<file path="config.mk">
export PLATFORM = ihp-sg13g2
export DESIGN_NAME = uart_tx_arbiter
export DESIGN_NICKNAME = d
export VERILOG_FILES = /design/src/rtl/uart_tx_arbiter.sv
export SDC_FILE = /design/constraint.sdc
export NUM_CORES = 1
export LEC_CHECK = 0
export ABC_AREA = 1
export BUFFER_PORTS_ARGS = -buffer_cell sg13g2_buf_2
export CORE_MARGIN = 20
export CORE_UTILIZATION = 45
export DETAILED_ROUTE_END_ITERATION = 10
export PLACE_DENSITY = 0.79
export RECOVER_POWER = 100
export SYNTH_ARGS = -nofsm -noshare
export SYNTH_HDL_FRONTEND = slang
export SYNTH_SLANG_ARGS = --single-unit
</file>
<file path="constraint.sdc">
create_clock -name sysclk -period 2.9 [get_ports sysclk]
set_input_delay 0 -clock sysclk [delete_from_list [all_inputs] [get_ports sysclk]]
set_output_delay 0 -clock sysclk [all_outputs]
set_load 0.01 [all_outputs]
</file>
<file path="src/rtl/uart_tx_arbiter.sv">
// Round-robin sequencer sharing one UART transmitter among N byte sources.
// A grant lasts a whole packet, a burst cap, or until the owner stalls.
module uart_tx_arbiter #(
    parameter int N            = 4,
    parameter int MAX_BURST    = 16,
    parameter int STALL_CYCLES = 1024
) (
    input  logic             sysclk,
    input  logic             rst,
    input  logic [N-1:0]     req_valid,
    input  logic [8*N-1:0]   req_data,
    input  logic [N-1:0]     req_last,
    output logic [N-1:0]     req_ready,
    output logic [N-1:0]     grant,
    output logic             tx_valid,
    output logic [7:0]       tx_data,
    input  logic             tx_busy
);

    localparam int PW = $clog2(N);
    localparam int SW = $clog2(STALL_CYCLES);

    typedef enum logic [2:0] {
        IDLE,
        ARM,
        ISSUE,
        WAIT_BUSY,
        WAIT_DONE
    } state_e;

    state_e          state_q, state_d;
    logic [N-1:0]    grant_q, grant_d;
    logic [PW-1:0]   gidx_q, gidx_d;
    logic [PW-1:0]   rr_ptr_q, rr_ptr_d;
    logic [7:0]      burst_cnt_q, burst_cnt_d;
    logic [SW-1:0]   stall_cnt_q, stall_cnt_d;
    logic            last_q, last_d;
    logic            tx_valid_q, tx_valid_d;
    logic [7:0]      tx_data_q, tx_data_d;

    logic            win_found;
    logic [PW-1:0]   win_idx;
    logic [PW-1:0]   cand;
    logic            cur_valid;
    logic            cur_last;
    logic [7:0]      cur_byte;
    logic            accept;

    // First requester after rr_ptr, wrapping around
    always_comb begin
        win_found = 1'b0;
        win_idx   = '0;
        cand      = '0;
        for (int i = 1; i <= N; i++) begin
            cand = PW'((int'(rr_ptr_q) + i) % N);
            if (!win_found && req_valid[cand]) begin
                win_found = 1'b1;
                win_idx   = cand;
            end
        end
    end

    assign cur_valid = req_valid[gidx_q];
    assign cur_last  = req_last[gidx_q];
    assign cur_byte  = req_data[{gidx_q, 3'b000} +: 8];
    assign accept    = (state_q == ARM) && cur_valid && !tx_busy;

    assign req_ready = accept ? grant_q : '0;
    assign grant     = grant_q;
    assign tx_valid  = tx_valid_q;
    assign tx_data   = tx_data_q;

    // Next-state logic for the grant/issue sequence
    always_comb begin
        state_d     = state_q;
        grant_d     = grant_q;
        gidx_d      = gidx_q;
        rr_ptr_d    = rr_ptr_q;
        burst_cnt_d = burst_cnt_q;
        stall_cnt_d = stall_cnt_q;
        last_d      = last_q;
        tx_valid_d  = tx_valid_q;
        tx_data_d   = tx_data_q;
        unique case (state_q)
            IDLE: begin
                if (win_found) begin
                    grant_d          = '0;
                    grant_d[win_idx] = 1'b1;
                    gidx_d           = win_idx;
                    burst_cnt_d      = '0;
                    stall_cnt_d      = '0;
                    state_d          = ARM;
                end
            end
            ARM: begin
                if (accept) begin
                    tx_data_d   = cur_byte;
                    last_d      = cur_last;
                    burst_cnt_d = burst_cnt_q + 8'd1;
                    stall_cnt_d = '0;
                    tx_valid_d  = 1'b1;
                    state_d     = ISSUE;
                end else if (!cur_valid) begin
                    if (stall_cnt_q == SW'(STALL_CYCLES - 1)) begin
                        grant_d  = '0;
                        rr_ptr_d = gidx_q;
                        state_d  = IDLE;
                    end else begin
                        stall_cnt_d = stall_cnt_q + 1'b1;
                    end
                end else begin
                    stall_cnt_d = '0;
                end
            end
            ISSUE: begin
                tx_valid_d = 1'b0;
                state_d    = WAIT_BUSY;
            end
            WAIT_BUSY: begin
                if (tx_busy) begin
                    state_d = WAIT_DONE;
                end
            end
            WAIT_DONE: begin
                if (!tx_busy) begin
                    if (last_q || burst_cnt_q == 8'(MAX_BURST)) begin
                        grant_d  = '0;
                        rr_ptr_d = gidx_q;
                        state_d  = IDLE;
                    end else begin
                        state_d = ARM;
                    end
                end
            end
            default: state_d = IDLE;
        endcase
    end

    // State registers with synchronous reset
    always_ff @(posedge sysclk) begin
        if (rst) begin
            state_q     <= IDLE;
            grant_q     <= '0;
            gidx_q      <= '0;
            rr_ptr_q    <= PW'(N - 1);
            burst_cnt_q <= '0;
            stall_cnt_q <= '0;
            last_q      <= 1'b0;
            tx_valid_q  <= 1'b0;
            tx_data_q   <= 8'h00;
        end else begin
            state_q     <= state_d;
            grant_q     <= grant_d;
            gidx_q      <= gidx_d;
            rr_ptr_q    <= rr_ptr_d;
            burst_cnt_q <= burst_cnt_d;
            stall_cnt_q <= stall_cnt_d;
            last_q      <= last_d;
            tx_valid_q  <= tx_valid_d;
            tx_data_q   <= tx_data_d;
        end
    end

endmodule

</file>
======== Word level (Yosys, flattened, before mapping) ========
Cells that the tools add are included.
storage, ports and cells
  flip-flop bits (word level) ............. 39
  word-level logic and storage cells ...... 118
  output and inout port bits .............. 17
  bits of input ports ..................... 43
cells by class
  multiplexer cells ....................... 54
  equality and inequality tests ........... 17
  shift-type cells ........................ 1
  add/subtract/negate cells ............... 6
  order comparisons ....................... 7
  reductions and logical operators ........ 24
operator list
  cell                                                                          number
  10-bit 2-to-1 mux                                                             4
  32-bit by 6-bit indexed part select with 8-bit output                         1
  4-bit 2-to-1 mux                                                              7
  10-bit one-hot mux with 2 select lines                                        1
  2-bit by 3-bit less-than comparator with 1-bit output, second input constant  6
  2-bit 2-to-1 mux                                                              9
  3-bit 2-to-1 mux                                                              6
  8-bit 2-to-1 mux                                                              2
  8-bit one-hot mux with 2 select lines                                         1
  3-bit one-hot mux with 5 select lines                                         1
  2-bit != test, second input constant                                          7
  1-bit 2-to-1 mux                                                              13
  1-bit binary-select mux with 2-bit select                                     6
  4-bit one-hot mux with 3 select lines                                         1
  10-bit by 1-bit adder with 10-bit output, second input constant               1
  10-bit equality test, second input constant                                   1
  8-bit by 1-bit adder with 8-bit output, second input constant                 1
  8-bit by 5-bit equality test with 1-bit output, second input constant         1
  7-bit AND reduction                                                           1
  3-bit by 2-bit equality test with 1-bit output, second input constant         2
  1-bit logical AND                                                             6
  2-bit AND reduction                                                           3
  3-bit AND reduction                                                           2
  6-bit AND reduction                                                           1
  18 further kinds                                                              25

======== Longest topological paths before layout ========
Gate-level depths: netlist of run 1.
  depth after elaboration ................. 19
  depth in mapped cells ................... 12
  depth with buffers taken out ............ 11

======== Worst setup path before layout of run 1 ========
Ideal clock, no wire load.
  kind .................................... reg-to-reg
  start ................................... register stall_cnt_q[1]
  end ..................................... register grant_q[0] (netlist: grant[0])
  data arrival time ....................... 1.154 ns
  library setup time ...................... 0.120 ns
  buffers on the path ..................... 0
  clock period less this slack ............ 1.274 ns
  slack ................................... 1.626 ns
  required time ........................... 2.780 ns
  stages on the path, launching flop included .. 11
  cell sequence ........................... dfrbpq_1 -> nand2_2 -> nor3_2 -> nand3_1 -> nor2b_2 -> nand3_1 -> nand2_2 -> nand3_1 -> nand2_1 -> nand2_1 -> nor2b_1
between the ends
  longest elaborated chain between the ends .. 3
ends and longest elaborated chain
  what                                                       RTL line  source
  from (decl)                                                36        logic [SW-1:0] stall_cnt_q, stall_cnt_d;
  from (signal assigned)                                     157       stall_cnt_q <= stall_cnt_d;
  10-bit equality test                                       104       if (stall_cnt_q == SW'(STALL_CYCLES - 1)) begin
  2-bit by 1-bit != test with 1-bit output (no source line)  --
  7-bit AND reduction (no source line)                       --
  to (signal assigned)                                       153       grant_q <= grant_d;
  to (decl)                                                  32        logic [N-1:0] grant_q, grant_d;
Every way passes these cells.
A chain may end at the register's enable or synchronous reset.

======== Worst setup path after layout of run 1 ========
  start ................................... register gidx_q[0]
  end ..................................... register burst_cnt_q[3]
between the ends
  longest elaborated chain between the ends .. 6
ends and longest elaborated chain
  what                                       RTL line  source
  from (decl)                                33        logic [PW-1:0] gidx_q, gidx_d;
  from (signal assigned)                     154       gidx_q <= gidx_d;
  1-bit binary-select mux with 2-bit select  63        assign cur_valid = req_valid[gidx_q];
  1-bit 2-to-1 mux (not written as such)     63
  1-bit logical AND (2 in a row)             66        assign accept = (state_q == ARM) && cur_valid && !tx_busy;
  2-bit != test (no source line)             --
  3-bit AND reduction (no source line)       --
  to (signal assigned)                       156       burst_cnt_q <= burst_cnt_d;
  to (decl)                                  35        logic [7:0] burst_cnt_q, burst_cnt_d;
Every way passes these cells. The select of a mux whose other input is x is not followed.

==> impl_metrics.env, run 1 <==
export IMPL_status="finished, final reports clean"
export IMPL_syn_area_per_cell_um2=12.55
export IMPL_ios=60
export IMPL_maxCapViolCount=0
export IMPL_port_buffers=59
export IMPL_path_cells="buf_1, nand2_1, nand3_1, nand4_1, a21oi_1, inv_1, nor2_1, nor2_1, nor3_1"
export IMPL_fin_tns_setup_ps=0
export IMPL_drt_wl_total_mm=9.331
export IMPL_core_area_um2=10000
export IMPL_initial_core_util_pct=46.92
export IMPL_dp_cells=474
export IMPL_synth_warnings=1
export IMPL_cp_max_fo=8
export IMPL_drt_iter0_drc=126
export IMPL_synth_yosys_seq_area_share_pct=40.72
export IMPL_fanout_violations=0
export IMPL_vdd_ir_drop_worst_mv=3.144
export IMPL_power_density_nw_per_um2=335.3
export IMPL_synth_compound_area_share_pct=14.89
export IMPL_crit_buf_inv=2
export IMPL_worstSetupPathType="flip-flop to flip-flop"
export IMPL_grt_busiest_layer="Metal2"
export IMPL_dpl_cell_area_um2=5509
export IMPL_synth_seq_cells=39
export IMPL_postCtsHoldBufs=1
export IMPL_synth_area_um2=4692
export IMPL_cts_tree="built"
export IMPL_antenna_found_initial=0
export IMPL_cp_start_kind="flip-flop"
export IMPL_critical_path_max_stage_delay_ps=410
export IMPL_vias=2617
export IMPL_die_area_um2=20200
export IMPL_dieHeight_um=142.1
export IMPL_cp_common_cell="nor2_1"
export IMPL_metal4_usage_pct=0
export IMPL_drv_slew=0
export IMPL_fillers=609
export IMPL_gr_usage_all_layers_pct=6.736
export IMPL_drtPass1Iterations=4
export IMPL_synth_xor_xnor_area_share_pct=0.9281
export IMPL_path_delay_family="simple AND/OR/NAND/NOR gates"
export IMPL_nets=529
export IMPL_wl_per_cell_um=19.24
export IMPL_synth_comb_area_leader="simple AND/OR/NAND/NOR gates"
export IMPL_viasPerCell=5.396
export IMPL_synth_cell_types=27
export IMPL_slowest_stage="a21oi_1"
export IMPL_grtUsagemetal2_pct=18.53
export IMPL_use_metal3_pct=9.553
export IMPL_regArea_um2=1911
export IMPL_p_leak_uw=0.2904
export IMPL_gp_congestion=0.4899
export IMPL_max_freq_ghz=0.5090
export IMPL_hold_class="input port to flip-flop"
export IMPL_num_antenna_cells=0
export IMPL_path_clk_slew_ps=40
export IMPL_cts_resized=0
export IMPL_rsz0062_at_grt="no"
export IMPL_multiInputGateArea_um2=2355
export IMPL_clock_latency_ps=220
export IMPL_final_cells=485
export IMPL_grt_overflow=0
export IMPL_drc=0
export IMPL_finalSetupViolations=0
export IMPL_final_cell_area_um2=5608
export IMPL_place_ws_ps=1044
export IMPL_cts_setup_buffers=0
export IMPL_die_x_um=142.1
export IMPL_cp_data_required_time_ps=3000
export IMPL_hold_viol=0
export IMPL_synth_simple_area_share_pct=31.32
export IMPL_ant_nets=0
export IMPL_cts_buffer_depth=2
export IMPL_worst_pin_slew_ps=389.5
export IMPL_finalCritPeriodShare_pct=67.74
export IMPL_numCtsBuffers=9
export IMPL_cts_htree_levels=3
export IMPL_cts_num_sinks=39
export IMPL_finClkSkew_ps=5.573
export IMPL_std_cell_rows=26
export IMPL_postSynthCellCount=374
export IMPL_first_global_vias=2575
export IMPL_area_growth_pct=19.53
export IMPL_endpoint_kind="flip-flop"
export IMPL_hold_ws_ps=60.96
export IMPL_grt_pass1_wl_mm=15.31
export IMPL_muxShareOfSynthArea_pct=3.480
export IMPL_arrival_ps=2060
export IMPL_setup_ws_ps=935.4
export IMPL_ctsRootBufferMaster="buf_4"
export IMPL_hpwl_mm=7.814
export IMPL_n_tap_cell=0
export IMPL_min_period_ps=1965
export IMPL_drive_gt1_share_pct=11.75
export IMPL_grt_start_max_net_pins=9
export IMPL_slew_headroom_pct=84.47
==> layout by cell type (no fill, tap or decap), types with 2 or more instances in the layout <==
master     n
nand3_1   27
nand4_1    5
nor2_1    46
dfrbpq_1  39
nand2b_1   7
nand2_1   67
nor3_1    15
tiehi     39
xnor2_1    2
nor2b_1    7
buf_1     31
o21ai_1   28
a21oi_1   47
buf_4      9
nand2_2    2
mux2_1     9
inv_1     55
buf_2     42
==> final timing paths <==
path	from	endpoint	slack (ps)	cells after the start
setup / recovery	gidx_q[0]	burst_cnt_q[3]	940	9
hold / removal	req_data[27]	tx_data[3]	60	5
setup reg to reg	gidx_q[0]	burst_cnt_q[3]	940	9
hold reg to reg	stall_cnt_q[5]	stall_cnt_q[5]	300	2
==> through the flow <==
stage          utilization [%]  power, uW
3_3_place_gp             55.08       1654
6_report                 56.08       1881
4_1_cts                  56.60       1914
2_1_floorplan                -       1475
5_1_grt                  56.08       2029
3_5_place_dp             55.08       1677
==> final cells by class <==
| class | count | area share, % |
|---|---|---|
| Sequential cell | 39 | 34.07 |
| Tie cell | 39 | 5.047 |
| Inverter | 55 | 5.370 |
| Clock inverter | 1 | 0.09706 |
| Multi-Input combinational cell | 268 | 41.99 |
| Clock buffer | 9 | 2.329 |
| Timing Repair Buffer | 74 | 11.10 |
==> cell families after synthesis <==
group                  after synthesis
AO/OA/AOI/OAI                       76
XOR/XNOR                             3
buffers and inverters               66
flip-flops                          39
multiplexers                         9
other                                1
AND/OR/NAND/NOR                    180
==> registers in the layout (all words and copies together), names as in the netlist, 2 cells and up <==
register / cells
gidx_q: 2
grant: 4
rr_ptr_q: 2
stall_cnt_q: 10
burst_cnt_q: 8
state_q: 3
tx_data: 8
==> where the power goes <==
group,internal [uW],switching (uW),total [uW]
combinational,274,475,749
sequential,854,44.3,899
clock,115,118,233
==> worst min-delay path, stage by stage <==
cell     delay [ps]
buf_2            60
inv_1            30
a21oi_1          60
a21oi_1          50
a21oi_1          60
==> routing by layer <==
layer | wire length [um] | vias up
Metal4 | 181 | 0
Metal3 | 3653 | 57
Metal1 | - | 1423
Metal5 | 0 | -
Metal2 | 5497 | 1137
==> cell usage after synthesis <==
cell | n | area share (%)
a21o_1 | 1 | 0.27
a21oi_1 | 46 | 8.9
a21oi_2 | 1 | 0.31
buf_1 | 8 | 1.2
buf_2 | 1 | 0.19
buf_4 | 2 | 0.62
dfrbpq_1 | 39 | 41
inv_1 | 53 | 6.1
inv_2 | 2 | 0.31
mux2_1 | 9 | 3.5
nand2_1 | 67 | 10
nand2_2 | 2 | 0.46
nand2b_1 | 5 | 0.97
nand2b_2 | 2 | 0.62
nand3_1 | 27 | 5.2
nand4_1 | 5 | 1.2
nor2_1 | 45 | 7.0
nor2_2 | 2 | 0.46
nor2b_1 | 7 | 1.4
nor2b_2 | 1 | 0.27
nor3_1 | 15 | 2.9
nor3_2 | 1 | 0.35
nor4_1 | 1 | 0.23
o21ai_1 | 28 | 5.4
tiehi | 1 | 0.15
xnor2_1 | 2 | 0.62
xor2_1 | 1 | 0.31
(Power assumes the default switching activity.)
==> run 2, diff against run 1 <==
==> constraint.sdc (replaced) <==
create_clock -name sysclk -period 1.96 [get_ports sysclk]
set_input_delay 0 -clock sysclk [delete_from_list [all_inputs] [get_ports sysclk]]
set_output_delay 0 -clock sysclk [all_outputs]
set_load 0.01 [all_outputs]
==> impl_metrics.env, run 2 (synthesized netlist as in run 1, its figures left out) <==
export IMPL_cp_max_fo=5
export IMPL_rsz0062_at_grt="no"
export IMPL_grt_pass1_wl_mm=15.47
export IMPL_grt_overflow=0
export IMPL_clock_latency_ps=220
export IMPL_finClkSkew_ps=5.739
export IMPL_r2r_setup_slack_ps=300
export IMPL_whs_path_depth=5
export IMPL_cts_num_sinks=39
export IMPL_regArea_um2=1911
export IMPL_fanout_violations=0
export IMPL_final_cell_mix="nand2_1, inv_1, nor2_1, a21oi_1, buf_2"
export IMPL_ctsRootBufferMaster="buf_4"
export IMPL_max_freq_ghz=0.6026
export IMPL_drive_gt1_share_pct=12.16
export IMPL_multiInputGateArea_um2=2362
export IMPL_core_area_um2=10000
export IMPL_cts_htree_levels=3
export IMPL_min_period_ps=1659
export IMPL_r2r_end="stall_cnt_q[7]"
export IMPL_ios=60
export IMPL_ant_nets=0
export IMPL_viasPerCell=5.375
export IMPL_final_core_util_pct=56.17
export IMPL_cp_data_required_time_ps=2060
export IMPL_vdd_ir_drop_worst_mv=6.512
export IMPL_r2r_start="stall_cnt_q[1]"
export IMPL_worst_pin_slew_ps=253.1
export IMPL_wl_per_cell_um=19.47
export IMPL_r2r_cells=10
export IMPL_maxCapViolCount=0
export IMPL_finalSetupViolations=0
export IMPL_antenna_found_initial=0
export IMPL_drv_slew=0
export IMPL_cts_tree="built"
export IMPL_drc=0
export IMPL_std_cell_rows=26
export IMPL_postCtsHoldBufs=1
export IMPL_p_leak_uw=0.2875
export IMPL_fillers=620
export IMPL_hold_end="tx_data[7]"
export IMPL_drt_wl_total_mm=9.445
export IMPL_gp_congestion=0.4912
export IMPL_gr_usage_all_layers_pct=6.812
export IMPL_first_global_vias=2588
export IMPL_nets=529
export IMPL_cp_start_kind="flip-flop"
export IMPL_slew_headroom_pct=89.91
export IMPL_area_growth_pct=19.72
export IMPL_largest_register="stall_cnt_q"
export IMPL_num_antenna_cells=0
export IMPL_hold_class="input port to flip-flop"
export IMPL_finalCritPeriodShare_pct=84.66
export IMPL_worstSetupPathType="flip-flop to flip-flop"
export IMPL_cts_buffer_depth=2
export IMPL_hp_start="req_data[31]"
export IMPL_initial_core_util_pct=46.92
export IMPL_port_buffers=59
export IMPL_vias=2607
export IMPL_dieHeight_um=142.1
export IMPL_die_area_um2=20200
export IMPL_grt_start_max_net_pins=9
export IMPL_fin_tns_setup_ps=0
export IMPL_cts_setup_buffers=0
export IMPL_drt_iter0_drc=107
export IMPL_final_cells=485
export IMPL_largest_reg_flops=10
export IMPL_mostFrequentLayoutCell="nand2_1"
export IMPL_numCtsBuffers=9
export IMPL_endpoint_kind="flip-flop"
export IMPL_power_density_nw_per_um2=496.1
export IMPL_drtPass1Iterations=4
export IMPL_hold_viol=0
export IMPL_cts_resized=0
export IMPL_status="finished, final reports clean"
export IMPL_die_x_um=142.1
export IMPL_n_tap_cell=0
export IMPL_hpwl_mm=7.958
export IMPL_arrival_ps=1750
export IMPL_path_clk_slew_ps=40
export IMPL_dp_cells=474
-- run 2: cell count changes in the layout (fill, tap and decap cells not counted) --
cell,delta
buf_2,+1
a21oi_1,-1
a21oi_2,+1
nor2b_2,-1
nand2b_1,-1
nand2b_2,+1
nor2b_1,+1
buf_1,-1
-- run 2: layout make-up --
| type | instances | share of cell area, % |
|---|---|---|
| tie cells | 39 | 5.039 |
| clock inverters | 1 | 0.09690 |
| multi-input cells | 268 | 42.05 |
| flip-flops and latches | 39 | 34.01 |
| clock buffers | 9 | 2.326 |
| inverters | 55 | 5.362 |
| repair buffers | 74 | 11.11 |
-- run 2: power breakdown --
part           internal (uW)  switching (uW)
sequential              1260            66.1
combinational            413             703
clock                    170             171
total                   1850             940
-- run 2: worst max path at each step --
stage,start,slack [ps],cells after the start,end
finish,stall_cnt_q[1],300,10,stall_cnt_q[7]
global route,stall_cnt_q[1],90,10,stall_cnt_q[7]
CTS,rr_ptr_q[0],370,11,stall_cnt_q[7]
detailed placement,rr_ptr_q[0],400,11,stall_cnt_q[7]
global placement,stall_cnt_q[1],460,10,grant[1]
floorplan,stall_cnt_q[1],690,10,grant[0]
-- run 2: stage by stage --
step                      setup slack [ps]  hold WS [ps]  area (um2)  total power [uW]
after global placement               455.8         168.7        5509              2447
after CTS                            365.2         39.12        5661              2819
after detailed placement             400.9         172.5        5509              2473
final                                300.6         54.88        5617              2787
after global routing                 94.87         53.50        5617              2988
after floorplan                      686.0         130.3        4968              2182
-- run 2: per-layer routing --
| layer | global-route usage, % | part of all wire (%) | vias up | routed length (um) |
|---|---|---|---|---|
| Metal1 | - | - | 1425 | - |
| Metal2 | 18.96 | 59 | 1139 | 5557 |
| Metal3 | 9.447 | 38 | 43 | 3630 |
| Metal4 | 0.07047 | 2.7 | 0 | 256 |
| Metal5 | 0 | 0 | - | 0 |
-- run 2: worst max-delay path: stages, from the launching register on --
cell,delay [ps]
dfrbpq_1,210
nand2_2,90
nor3_2,130
nand3_1,200
nor2b_1,170
nand3_1,200
nand2b_1,180
nand2b_2,100
inv_1,110
nand2_1,80
a21oi_1,80
==> run 3, diff against run 2 <==
--- a/config.mk
+++ b/config.mk
@@ -5,7 +5,7 @@
 export SDC_FILE = /design/constraint.sdc
 export NUM_CORES = 1
 export LEC_CHECK = 0
-export ABC_AREA = 1
+export ABC_AREA = 0
 export BUFFER_PORTS_ARGS = -buffer_cell sg13g2_buf_2
 export CORE_MARGIN = 20
 export CORE_UTILIZATION = 45
==> constraint.sdc (replaced) <==
create_clock -name sysclk -period 1.6 [get_ports sysclk]
set_input_delay 0 -clock sysclk [delete_from_list [all_inputs] [get_ports sysclk]]
set_output_delay 0 -clock sysclk [all_outputs]
set_load 0.01 [all_outputs]
==> impl_metrics.env, run 3 <==
export IMPL_dp_cells=379
export IMPL_cp_start_kind="flip-flop"
export IMPL_worst_pin_slew_ps=339.1
export IMPL_mostFrequentLayoutCell="buf_2"
export IMPL_finalCritPeriodShare_pct=92.11
export IMPL_fanout_violations=0
export IMPL_total_power_uw=2060
export IMPL_std_cell_rows=25
export IMPL_synth_cell_types=34
export IMPL_drive_gt1_share_pct=17.44
export IMPL_postCtsHoldBufs=0
export IMPL_drc=0
export IMPL_synth_area_top_cells="dfrbpq_1, mux4_1, nand2_1"
export IMPL_area_growth_pct=19.27
export IMPL_vias=2242
export IMPL_ios=60
export IMPL_synth_seq_cells=39
export IMPL_hold_end="grant[0]"
export IMPL_finClkSkew_ps=5.491
export IMPL_post_synth_top_area_fraction_pct=41.84
export IMPL_gp_congestion=0.4855
export IMPL_clock_latency_ps=230
export IMPL_cts_htree_levels=3
export IMPL_whs_path_depth=3
export IMPL_slowest_stage="dfrbpq_1"
export IMPL_synth_area_leader_cell="dfrbpq_1"
export IMPL_cp_data_required_time_ps=1600
export IMPL_slew_headroom_pct=86.47
export IMPL_fillers=538
export IMPL_r2r_end="grant[2]"
export IMPL_cts_buffer_depth=2
export IMPL_dieHeight_um=140.7
export IMPL_hp_start="rst"
export IMPL_viasPerCell=5.749
export IMPL_hold_viol=0
export IMPL_finalSetupViolations=0
export IMPL_ctsRootBufferMaster="buf_4"
export IMPL_postSynthCellCount=280
export IMPL_yosys_most_used_dff="dfrbpq_1"
export IMPL_grt_pass1_wl_mm=14.21
export IMPL_drt_iter0_drc=155
export IMPL_largest_register="stall_cnt_q"
export IMPL_arrival_ps=1470
export IMPL_core_area_um2=9480
export IMPL_place_ws_ps=152.5
export IMPL_syn_area_per_cell_um2=16.31
export IMPL_wl_per_cell_um=23.55
export IMPL_synth_warnings=1
export IMPL_crit_buf_inv=3
export IMPL_initial_core_util_pct=48.17
export IMPL_path_delay_family="buffers and inverters"
export IMPL_nets=434
export IMPL_p_leak_uw=0.2706
export IMPL_status="finished, final reports clean"
export IMPL_synth_area_um2=4567
export IMPL_r2r_setup_slack_ps=140
export IMPL_port_buffers=59
export IMPL_rsz0062_at_grt="no"
export IMPL_gr_usage_all_layers_pct=6.418
export IMPL_r2r_cells=6
export IMPL_path_clk_slew_ps=40
export IMPL_drv_slew=0
export IMPL_synth_yosys_seq_area_share_pct=41.84
export IMPL_cts_num_sinks=39
export IMPL_antenna_found_initial=0
export IMPL_r2r_start="gidx_q[0]"
export IMPL_numCtsBuffers=9
export IMPL_first_global_vias=2287
export IMPL_use_metal3_pct=8.952
export IMPL_worstSetupPathType="flip-flop to primary output"
export IMPL_maxCapViolCount=0
export IMPL_cts_tree="built"
export IMPL_cp_common_cell="buf_1"
export IMPL_power_density_nw_per_um2=378.3
export IMPL_setup_ws_ps=126.2
export IMPL_final_cells=390
export IMPL_yosysMostFrequentCell="dfrbpq_1"
export IMPL_grt_overflow=0
export IMPL_metal4_usage_pct=0
export IMPL_hpwl_mm=7.603
export IMPL_max_freq_ghz=0.6785
export IMPL_die_x_um=140.7
export IMPL_drt_wl_total_mm=9.184
export IMPL_min_period_ps=1474
export IMPL_critical_path_max_stage_delay_ps=300
export IMPL_final_cell_mix="buf_2, dfrbpq_1, tiehi, buf_1, nand2_1"
export IMPL_cp_max_fo=7
export IMPL_num_antenna_cells=0
export IMPL_die_area_um2=19810
export IMPL_largest_reg_flops=10
export IMPL_grtUsagemetal2_pct=17.85
export IMPL_grt_busiest_layer="Metal2"
export IMPL_vdd_ir_drop_worst_mv=2.920
export IMPL_fin_tns_setup_ps=0
export IMPL_drtPass1Iterations=4
export IMPL_n_tap_cell=0
export IMPL_synth_common_cells="dfrbpq_1, nand2_1, a21oi_1, nor2_1, nor3_1"
export IMPL_endpoint_kind="primary output"
export IMPL_hold_class="input port to flip-flop"
export IMPL_grt_start_max_net_pins=9
export IMPL_ant_nets=0
export IMPL_path_cells="mux4_1, buf_1, nand2_2, nor3_2, buf_2, and2_1, buf_1"
==> run 3: timing repair <==
action,CTS,global route
gates resized for setup,0,1
setup endpoints to repair,4,4
setup buffers,1,0
pin swaps,0,0
endpoints found under the hold margin,0,0
==> run 3: area by class of cell <==
cell class	count	area (um2)	share of cell area (%)
Clock buffer	9	130.6	2.398
Clock inverter	1	5.443	0.09993
Inverter	12	65.32	1.199
Multi-Input combinational cell	214	2422	44.47
Sequential cell	39	1911	35.08
Tie cell	39	283.0	5.197
Timing Repair Buffer	76	629.6	11.56
==> run 3: worst max-delay path by stage <==
stage / end / slack, ps / startpoint / cells after the start
finish: req_ready[2] / 130 / gidx_q[0] / 7
global route: req_ready[2] / 20 / gidx_q[0] / 7
floorplan: grant[2] / 390 / gidx_q[0] / 6
CTS: req_ready[2] / 50 / gidx_q[0] / 7
detailed placement: tx_data[0] / 150 / gidx_q[0] / 7
global placement: tx_data[1] / 230 / gidx_q[0] / 7
==> run 3: per-layer routing <==
layer | vias to the layer above | wire, um | share of wire, %
Metal5 | - | 0 | 0
Metal4 | 0 | 264 | 2.9
Metal3 | 46 | 3516 | 38
Metal2 | 982 | 5403 | 59
Metal1 | 1214 | - | -
==> run 3: kinds of logic (layout without fill, tap and decap cells) <==
kind of cell | count (synthesis) | count (layout) | synth area share (%)
other | 1 | 39 | 0.1589
flip-flops | 39 | 39 | 41.84
multiplexers | 18 | 18 | 11.52
XOR/XNOR | 7 | 7 | 2.225
AND/OR/NAND/NOR | 143 | 143 | 29.16
AO/OA/AOI/OAI | 46 | 46 | 10.53
buffers and inverters | 26 | 98 | 4.569
==> run 3: per-stage QoR <==
stage               cell area, um2  hold WS, ps  util [%]
floorplan                     4843        174.3         -
global placement              5351        249.1     56.44
detailed placement            5351        250.7     56.44
CTS                           5494        19.34     57.95
global route                  5447        12.01     57.45
finish                        5447        29.15     57.45
==> run 3: power breakdown <==
part	total (uW)	internal (uW)	switching, uW
Clock	420	208	212
Sequential	1370	1350	21.0
Combinational	270	125	145
==> run 3: worst min-delay path, stage by stage <==
cell	delay (ps)
buf_2	80
nor2b_1	40
mux2_1	100
